==> src/rtl/spell_mem_pkg.sv <==
// Shared types and defaults for the spell memory arbiter.
package spell_mem_pkg;

   // Backend channel chosen for a request
   typedef enum logic [1:0] {
      TGT_IO,
      TGT_INT,
      TGT_SPI
   } target_e;

   // Request/response FSM states
   typedef enum logic [1:0] {
      StIdle,
      StAccess,
      StRelease
   } state_e;

   // Default data-space IO window: [DEF_IO_BASE, DEF_IO_LIMIT)
   localparam int unsigned DEF_IO_BASE  = 'h20;
   localparam int unsigned DEF_IO_LIMIT = 'h60;

endpackage

==> src/rtl/spell_mem_decode.sv <==
// Address decoder: maps a request onto the IO, internal-RAM or SPI-memory channel.
module spell_mem_decode
   import spell_mem_pkg::*;
#(
   parameter int unsigned ADDR_W   = 8,
   parameter int unsigned IO_BASE  = DEF_IO_BASE,
   parameter int unsigned IO_LIMIT = DEF_IO_LIMIT
) (
   input  logic [ADDR_W-1:0] addr,
   input  logic              type_data,
   input  logic              spimem_enabled,
   output target_e           target
);

   logic [31:0] addr_ext;
   logic        in_window;

   assign addr_ext  = 32'(addr);
   assign in_window = (addr_ext >= IO_BASE) && (addr_ext < IO_LIMIT);

   // Only data space can hit the IO window; everything else is memory
   always_comb begin
      target = spimem_enabled ? TGT_SPI : TGT_INT;
      if (type_data && in_window) begin
         target = TGT_IO;
      end
   end

endmodule

==> src/rtl/spell_mem_arbiter.sv <==
// Spell memory front-end: registered request/response arbiter with timeout and bus error.
module spell_mem_arbiter
   import spell_mem_pkg::*;
#(
   parameter int unsigned       ADDR_W   = 8,
   parameter int unsigned       DATA_W   = 8,
   parameter int unsigned       IO_BASE  = DEF_IO_BASE,
   parameter int unsigned       IO_LIMIT = DEF_IO_LIMIT,
   parameter int unsigned       TIMEOUT  = 255,
   parameter int unsigned       TO_W     = 8,
   parameter logic [DATA_W-1:0] ERR_DATA = '1
) (
   input  logic              clk,
   input  logic              rst_n,
   input  logic              select,
   input  logic [ADDR_W-1:0] addr,
   input  logic [DATA_W-1:0] data_in,
   input  logic              memory_type_data,
   input  logic              write,
   output logic [DATA_W-1:0] data_out,
   output logic              data_ready,
   output logic              bus_error,
   input  logic              boot_strap,
   output logic              spimem_enabled,
   output logic [ADDR_W-1:0] b_addr,
   output logic [DATA_W-1:0] b_wdata,
   output logic              b_write,
   output logic              b_type_data,
   output logic              io_sel,
   output logic              int_sel,
   output logic              spi_sel,
   input  logic              io_ready,
   input  logic              int_ready,
   input  logic              spi_ready,
   input  logic [DATA_W-1:0] io_rdata,
   input  logic [DATA_W-1:0] int_rdata,
   input  logic [DATA_W-1:0] spi_rdata
);

   // Counter value after which one more idle ACCESS cycle means timeout
   localparam logic [TO_W-1:0] TO_LAST = TO_W'(TIMEOUT - 1);

   state_e            state_q, state_d;
   target_e           tgt_q, tgt_d, tgt_dec;
   logic [TO_W-1:0]   cnt_q, cnt_d;
   logic              sel_q, sel_d;
   logic              ready_q, ready_d;
   logic              err_q, err_d;
   logic              spimem_q;
   logic [DATA_W-1:0] dout_q, dout_d;
   logic [ADDR_W-1:0] baddr_q, baddr_d;
   logic [DATA_W-1:0] bwdata_q, bwdata_d;
   logic              bwrite_q, bwrite_d;
   logic              btype_q, btype_d;
   logic              tgt_ready;
   logic [DATA_W-1:0] tgt_rdata;

   spell_mem_decode #(
      .ADDR_W   (ADDR_W),
      .IO_BASE  (IO_BASE),
      .IO_LIMIT (IO_LIMIT)
   ) u_decode (
      .addr           (addr),
      .type_data      (memory_type_data),
      .spimem_enabled (spimem_q),
      .target         (tgt_dec)
   );

   // Observe only the latched target's ready/rdata; other channels are ignored
   always_comb begin
      tgt_ready = 1'b0;
      tgt_rdata = '0;
      unique case (tgt_q)
         TGT_IO:  begin tgt_ready = io_ready;  tgt_rdata = io_rdata;  end
         TGT_INT: begin tgt_ready = int_ready; tgt_rdata = int_rdata; end
         TGT_SPI: begin tgt_ready = spi_ready; tgt_rdata = spi_rdata; end
         default: ;
      endcase
   end

   // Next-state logic for the request FSM, timeout counter and latches
   always_comb begin
      state_d  = state_q;
      tgt_d    = tgt_q;
      cnt_d    = cnt_q;
      sel_d    = sel_q;
      ready_d  = 1'b0;
      err_d    = 1'b0;
      dout_d   = dout_q;
      baddr_d  = baddr_q;
      bwdata_d = bwdata_q;
      bwrite_d = bwrite_q;
      btype_d  = btype_q;
      unique case (state_q)
         StIdle: begin
            if (select) begin
               baddr_d  = addr;
               bwdata_d = data_in;
               bwrite_d = write;
               btype_d  = memory_type_data;
               tgt_d    = tgt_dec;
               cnt_d    = '0;
               sel_d    = 1'b1;
               state_d  = StAccess;
            end
         end
         StAccess: begin
            if (!select) begin
               // Requester gave up: drop the channel quietly
               sel_d   = 1'b0;
               state_d = StIdle;
            end else if (tgt_ready) begin
               sel_d   = 1'b0;
               ready_d = 1'b1;
               if (!bwrite_q) dout_d = tgt_rdata;
               state_d = StRelease;
            end else if (cnt_q == TO_LAST) begin
               sel_d   = 1'b0;
               ready_d = 1'b1;
               err_d   = 1'b1;
               if (!bwrite_q) dout_d = ERR_DATA;
               state_d = StRelease;
            end else begin
               cnt_d = cnt_q + 1'b1;
            end
         end
         StRelease: begin
            // Force a select-low cycle between requests
            if (!select) state_d = StIdle;
         end
         default: state_d = StIdle;
      endcase
   end

   // State register; strap is resampled on every reset cycle
   always_ff @(posedge clk) begin
      if (!rst_n) begin
         state_q  <= StIdle;
         tgt_q    <= TGT_IO;
         cnt_q    <= '0;
         sel_q    <= 1'b0;
         ready_q  <= 1'b0;
         err_q    <= 1'b0;
         dout_q   <= '0;
         baddr_q  <= '0;
         bwdata_q <= '0;
         bwrite_q <= 1'b0;
         btype_q  <= 1'b0;
         spimem_q <= boot_strap;
      end else begin
         state_q  <= state_d;
         tgt_q    <= tgt_d;
         cnt_q    <= cnt_d;
         sel_q    <= sel_d;
         ready_q  <= ready_d;
         err_q    <= err_d;
         dout_q   <= dout_d;
         baddr_q  <= baddr_d;
         bwdata_q <= bwdata_d;
         bwrite_q <= bwrite_d;
         btype_q  <= btype_d;
      end
   end

   assign io_sel         = sel_q && (tgt_q == TGT_IO);
   assign int_sel        = sel_q && (tgt_q == TGT_INT);
   assign spi_sel        = sel_q && (tgt_q == TGT_SPI);
   assign data_out       = dout_q;
   assign data_ready     = ready_q;
   assign bus_error      = err_q;
   assign spimem_enabled = spimem_q;
   assign b_addr         = baddr_q;
   assign b_wdata        = bwdata_q;
   assign b_write        = bwrite_q;
   assign b_type_data    = btype_q;

endmodule

==> config.mk <==
export PLATFORM = asap7
export DESIGN_NAME = spell_mem_arbiter
export DESIGN_NICKNAME = d
export VERILOG_FILES = /design/src/rtl/spell_mem_pkg.sv /design/src/rtl/spell_mem_decode.sv /design/src/rtl/spell_mem_arbiter.sv
export SDC_FILE = /design/constraint.sdc
export NUM_CORES = 1
export LEC_CHECK = 0
export BUFFER_PORTS_ARGS = -buffer_cell BUFx4_ASAP7_75t_R
export CORE_ASPECT_RATIO = 0.6
export CORE_MARGIN = 1.5
export CORE_UTILIZATION = 55
export CORNER = TC
export DETAILED_ROUTE_END_ITERATION = 12
export PLACE_DENSITY = 0.85
export SLEW_MARGIN = 40
export SYNTH_ARGS = -nofsm -noshare
export SYNTH_HDL_FRONTEND = slang
export SYNTH_SLANG_ARGS = --single-unit
==> constraint.sdc <==
# times in ps, capacitances in fF
create_clock -name clk -period 770 [get_ports clk]
set_input_delay 115.5 -clock clk [delete_from_list [all_inputs] [get_ports clk]]
set_output_delay 115.5 -clock clk [all_outputs]
set_load 5 [all_outputs]
==> results of run 1 <==
-- stage by stage --
step	setup slack (ps)	std cells	hold slack (ps)	util	instance area (um2)
2_1_floorplan	448.8	260	54.63	-	32.51
3_5_place_dp	393.5	360	58.71	0.7166	40.15
4_1_cts	369.5	368	57.31	0.7299	40.90
6_report	369.9	368	57.15	0.7302	40.91
5_1_grt	358.9	368	60.35	0.7302	40.91
3_3_place_gp	395.9	360	57.75	0.7166	40.15
-- placed cells by master (no fill, tap or decap), drive strengths merged, types with 8 or more instances in the layout --
master,Yosys,layout
AND2,13,13
AO21,33,33
AND3,12,12
DFFHQN,42,42
AOI22,8,8
INV,47,48
NOR2,8,8
BUF,22,87
OA211,22,22
AOI221,8,8
-- area by class of cell --
class / instances / area (um2) / area share
clock inverter: 1 / 0.1021 / 0.002495
inverter: 47 / 2.056 / 0.05025
sequential: 42 / 12.26 / 0.2997
timing repair buffer: 80 / 8.165 / 0.1996
tap: 42 / 1.225 / 0.02994
multi-input combinational: 149 / 16.46 / 0.4024
clock buffer: 7 / 0.6415 / 0.01568
-- power by group --
group          switching [mW]  internal [mW]  leakage, nW
registers             0.00332         0.0687         9.44
clock network          0.0222         0.0141        0.844
logic                  0.0200         0.0214         26.3
-- metal layers --
| metal | GRT usage | routed length, um | share of wire | vias to the layer above |
|---|---|---|---|---|
| M1 | - | - | - | 1035 |
| M2 | 0.1716 | 268 | 0.37 | 1309 |
| M3 | 0.1176 | 282 | 0.39 | 211 |
| M4 | 0.05738 | 110 | 0.15 | 63 |
| M5 | 0.03458 | 61 | 0.084 | 0 |
| M6 | 0 | 0 | 0 | 0 |
| M7 | 0 | 0 | 0 | - |
-- worst max-delay path, cell delays in order (launching register included) --
cell and delay (ps):
DFFHQNx1 93, INVx1 68, AND3x1 34, BUFx4 30
-- worst min path at each step --
stage	start	endpoint
global route	data_out[2]	data_out[2]
floorplan	cnt_q[7]	cnt_q[7]
detailed placement	cnt_q[7]	cnt_q[7]
CTS	cnt_q[7]	cnt_q[7]
global placement	data_out[2]	data_out[2]
finish	cnt_q[7]	cnt_q[7]
-- synthesized netlist by cell type --
cell type / n / area share
AND2x2: 13 / 0.035
AND3x1: 12 / 0.032
AND4x1: 2 / 0.0063
AND5x1: 3 / 0.011
AO211x2: 1 / 0.0072
AO21x1: 33 / 0.089
AO221x1: 3 / 0.013
AO222x2: 1 / 0.0054
AOI21x1: 4 / 0.014
AOI221x1: 8 / 0.050
AOI22x1: 8 / 0.036
BUFx2: 20 / 0.045
BUFx6f: 2 / 0.0090
DFFHQNx1: 42 / 0.38
INVx1: 47 / 0.063
NAND2x1: 7 / 0.019
NOR2x1: 8 / 0.022
OA211x2: 22 / 0.079
OA21x2: 3 / 0.0094
OA221x2: 1 / 0.0072
OA31x2: 2 / 0.013
OAI21x1: 3 / 0.011
OR2x2: 2 / 0.0054
OR3x1: 5 / 0.013
OR4x1: 5 / 0.016
OR5x1: 2 / 0.0072
XOR2x2: 1 / 0.0049
-- logic make-up after synthesis --
group,Yosys count
AO/OA/AOI/OAI,89
buffers and inverters,69
AND/OR/NAND/NOR,59
flip-flops,42
XOR/XNOR,1
-- registers in the layout (all words and copies together), names as in the netlist --
register and count:
state_q 2, b_addr 8, spimem_enabled 1, cnt_q 8, tgt_q 2, bus_error 1, sel_q 1, data_out 8
b_wdata 8, b_type_data 1, data_ready 1, b_write 1
==> run metrics, run 1 <==
drt wl/cell=1.962 um; clock slew at reported path FFs=41 ps; CP Launch Point=tgt_q[1]; final critical-path share of the clock period=0.5196; worst r2r path cells=5; Tmin final=400.1 ps; main combinational cell family by area after synthesis=compound AO/OA/AOI/OAI gates; buffer count from post-CTS setup fixing=0; CP endpoint kind=primary output; first-pass GRT wire length=around 1.1 mm; Fillers=301; worst reg2reg path endpoint=data_out[7]; adder-cell share of the synthesized area=0; ANT cells=0; syn avg cell area=0.1251 um2; fmax=2499 MHz; clk sinks=42; vias in the first global route=2369; Cell Pwr Density=~3700 nW/um2; Final Wtd Congestion=approximately 0.52; max-cap violations=0; hold depth=1; # hold bufs at CTS=0; Critical Path End=spi_sel; final antenna-violating net count=0; CTS tree=done; Worst Clk Skew=approximately 5 ps; largest fanout on the critical path=14; Max clock buf depth=2; Initial Util=0.5803; final setup fails=0; Critical Path AT=285 ps; worst vdd ir=2.047 mV; layout cell share with drive strength beyond 1=0.4141; Simple-Gate Fraction of Synth Area=0.1664; startpoint types=register; relative slew slack=0.5195; xor/xnor share of the synthesized area=0.004933; area delta synth->final=25.83%; unrepaired setup endpoints after global routing=no; number of DRC markers in iteration 0=84; final hold violations=0; DIE HEIGHT=8.955 um; status=complete, no violations; DP HPWL=559.9 um; post-cts sizing count=0; Crit path required time=between 600 and 700 ps; die width=12.93 um; Static Leakage=36.55 nW; Final TNS setup=0 ps; Worst R2R Setup Slack=approximately 400 ps; number of I/O port buffers=80; H-tree depth=2; largest net degree at the start of global routing=29; Pre-Repair DR Iteration Count=2; Max Slew Vio Count=0; area fraction in compound gates after synthesis=0.3350; Cells after Synth=260; Setup Crit Path Kind=register to primary output; Design Power=0.1498 mW; IO Pins=81; global route overflow=0; syn_nets=309; Seq cells post-synth=42; Nets=374; TritonCTS Buffers=5; # DRC=0; Tightest Pin Transition=153.8 ps; Yosys warnings=1; core area=56.03 um2; Die ar.=115.7 um2; sequential area share after synthesis=0.3767; GRT Total Usage=0.07629; root buffer cell=BUFx2; Synth cell types=27; reg2reg start=tgt_q[1]; vias per inst=7.114; # rows=21; Synth Cell Area=32.51 um2; Via Count=2618; final WL=between 700 and 800 um; hold crit path type=register to register; Clock Latency Late Sink=56 ps
Note: power is estimated with default switching activity, not from simulation.
==> run 2: changes to the inputs <==
--- a/config.mk
+++ b/config.mk
@@ -8,10 +8,10 @@
 export BUFFER_PORTS_ARGS = -buffer_cell BUFx4_ASAP7_75t_R
 export CORE_ASPECT_RATIO = 0.6
 export CORE_MARGIN = 1.5
-export CORE_UTILIZATION = 55
+export CORE_UTILIZATION = 47
 export CORNER = TC
 export DETAILED_ROUTE_END_ITERATION = 12
-export PLACE_DENSITY = 0.85
+export PLACE_DENSITY = 0.78
 export SLEW_MARGIN = 40
 export SYNTH_ARGS = -nofsm -noshare
 export SYNTH_HDL_FRONTEND = slang
==> constraint.sdc (replaced) <==
# times in ps, capacitances in fF
create_clock -name clk -period 350 [get_ports clk]
set_input_delay 52.5 -clock clk [delete_from_list [all_inputs] [get_ports clk]]
set_output_delay 52.5 -clock clk [all_outputs]
set_load 5 [all_outputs]
==> run 2 against run 1 <==
Against the previous run:
- sequential share of layout area fell by 1.1 points
- hold slack got worse by 37 ps
- utilization down 9.1 points
- critical path depth is 2 higher
- non-clock buffer count rose by 10
- via count fell by 0.38%
- cell count up 3.8%
- wire length increased by 7.6%
- combinational power grew 130%
- clock power grew to 3.3 times the previous value
- sequential power grew 120%
- register-to-register slack worse by 380 ps
- largest cell class unchanged
- largest power group unchanged
==> run metrics, run 2 (synthesis gave the netlist of run 1 again) <==
Final TNS setup=0 ps (unchanged); unrepaired setup endpoints after global routing=no; Layout Utilization=0.6388 (-0.09138); buffer count from post-CTS setup fixing=0 (unchanged); drt wl/cell=2.034 um (+3.7%); Static Leakage=38.98 nW (+6.6%); Cell Pwr Density=8767 nW/um2 (+140%); worst vdd ir=6.441 mV (+210%); Tmin final=331.4 ps; Crit path required time=393 ps (-261 ps); H-tree depth=2 (unchanged); Initial Util=0.4897 (-0.09059); worst path cell trace=OR4x1, OR5x1, OA211x2, OR4x1, AOI221x1; family with the most delay on the worst path=simple AND/OR/NAND/NOR gates; number of I/O port buffers=80 (unchanged); Setup Crit Path Kind=register to register; # DRC=0 (unchanged); Max Slew Vio Count=0 (unchanged); Critical Path AT=375 ps (+90 ps); Final Wtd Congestion=0.5273 (+1.3%); IO Pins=81 (unchanged); CP endpoint kind=register; CP peak stage delay=71 ps (-22 ps); final antenna-violating net count=0 (unchanged); TritonCTS Buffers=5 (unchanged); CTS tree=done; fmax=3017 MHz; max-cap violations=0 (unchanged); Pre-Repair DR Iteration Count=2 (unchanged); most frequent cells in the layout=85 x BUFx4, 47 x INVx1, 42 x DFFHQNx1; Via Count=2608 (-0.38%); status=complete, no violations; GRT Total Usage=0.07306 (-0.003234); DP HPWL=607.5 um (+8.5%); root buffer cell=BUFx4; relative slew slack=0.7206 (+0.2012); core area=66.40 um2 (+19%); M4 WL=121 um (+10%); DIE HEIGHT=9.442 um (+5.4%); final critical-path share of the clock period=0.9470; most common cell after layout, fill and taps aside=BUFx4; startpoint types=register; final WL=777 um (+7.6%); area delta synth->final=30.45%; Clock Latency Late Sink=57 ps (about the same); hold crit path type=input pin to register; largest net degree at the start of global routing=28 (-3.4%); number of DRC markers in iteration 0=55 (-35%); ANT cells=0 (unchanged); Max clock buf depth=2 (unchanged); clk sinks=42 (unchanged); Tightest Pin Transition=89.39 ps (-64.37 ps); vias per inst=6.827 (-4.0%); post-cts sizing count=0 (unchanged); global route overflow=0 (unchanged); CP bufs+invs=0 (-2); Worst Clk Skew=3.073 ps (-2.043 ps); slowest CP cell=OR4x1; Nets=384 (+2.7%); largest fanout on the critical path=8 (-6); layout cell share with drive strength beyond 1=0.4286 (+0.01446); die width=13.74 um (+6.3%); clock slew at reported path FFs=25 ps (-16 ps); vias in the first global route=2454 (+3.6%); M2 Routed Length=317 um (+18%); register area=12.25 um2 (-0.12%); WL M3=285 um (+1.1%); Die ar.=129.7 um2 (+12%); most frequent CP cell=OR4x1; # rows=23 (+9.5%); first-pass GRT wire length=1.219 mm (+7.6%); final setup fails=0 (unchanged); # hold bufs at CTS=0 (unchanged); Fillers=360 (+20%); area of the multi-input gates=16.46 um2 (unchanged); final hold violations=0 (unchanged)
## run 2: worst reg2reg max path, stage by stage (launching register included)
cell and delay (ps):
DFFHQNx1 64, OR4x1 46, OR5x1 57, OA211x2 53
OR4x1 72, AOI221x1 26
## run 2: layout make-up
cell class | count | area share
Timing Repair Buffer | 90 | 0.2131
Tap cell | 46 | 0.03163
Sequential cell | 42 | 0.2888
Inverter | 47 | 0.04847
Clock buffer | 8 | 0.02991
Multi-Input combinational cell | 149 | 0.3881
## run 2: worst paths after layout
path / from / depth (start not counted) / slack (ps) / end
worst max-delay path: cnt_q[2] / 5 / 19 / data_out[5]
worst min-delay path: boot_strap / 2 / 20 / spimem_enabled
worst max register to register: cnt_q[2] / 5 / 19 / data_out[5]
worst min register to register: cnt_q[7] / 1 / 59 / cnt_q[7]
## run 2: power breakdown
group	leakage, nW	internal (mW)	total (mW)	switching, mW
clock	1.76	0.0713	0.120	0.0482
sequential	9.38	0.151	0.155	0.00391
combinational	27.8	0.0490	0.0969	0.0479
total	39.0	0.272	0.372	0.100
## run 2: through the flow
step	worst slack (ps)	power [mW]	area, um2	hold WS [ps]	instances
CTS	20.57	0.3741	42.41	18.69	382
detailed placement	24.10	0.2584	41.14	58.38	374
global placement	30.39	0.2579	41.14	57.75	374
global route	9.382	0.3819	42.41	18.19	382
finish	18.57	0.3718	42.41	20.41	382
floorplan	28.84	0.2264	32.51	54.63	260
## run 2: per-layer routing
layer	global-route usage	up-vias	share of wire
M1	-	1055	-
M2	0.1629	1317	0.41
M3	0.1118	184	0.37
M4	0.05816	52	0.16
M5	0.03042	0	0.068
M6	0	0	0
M7	0	-	0
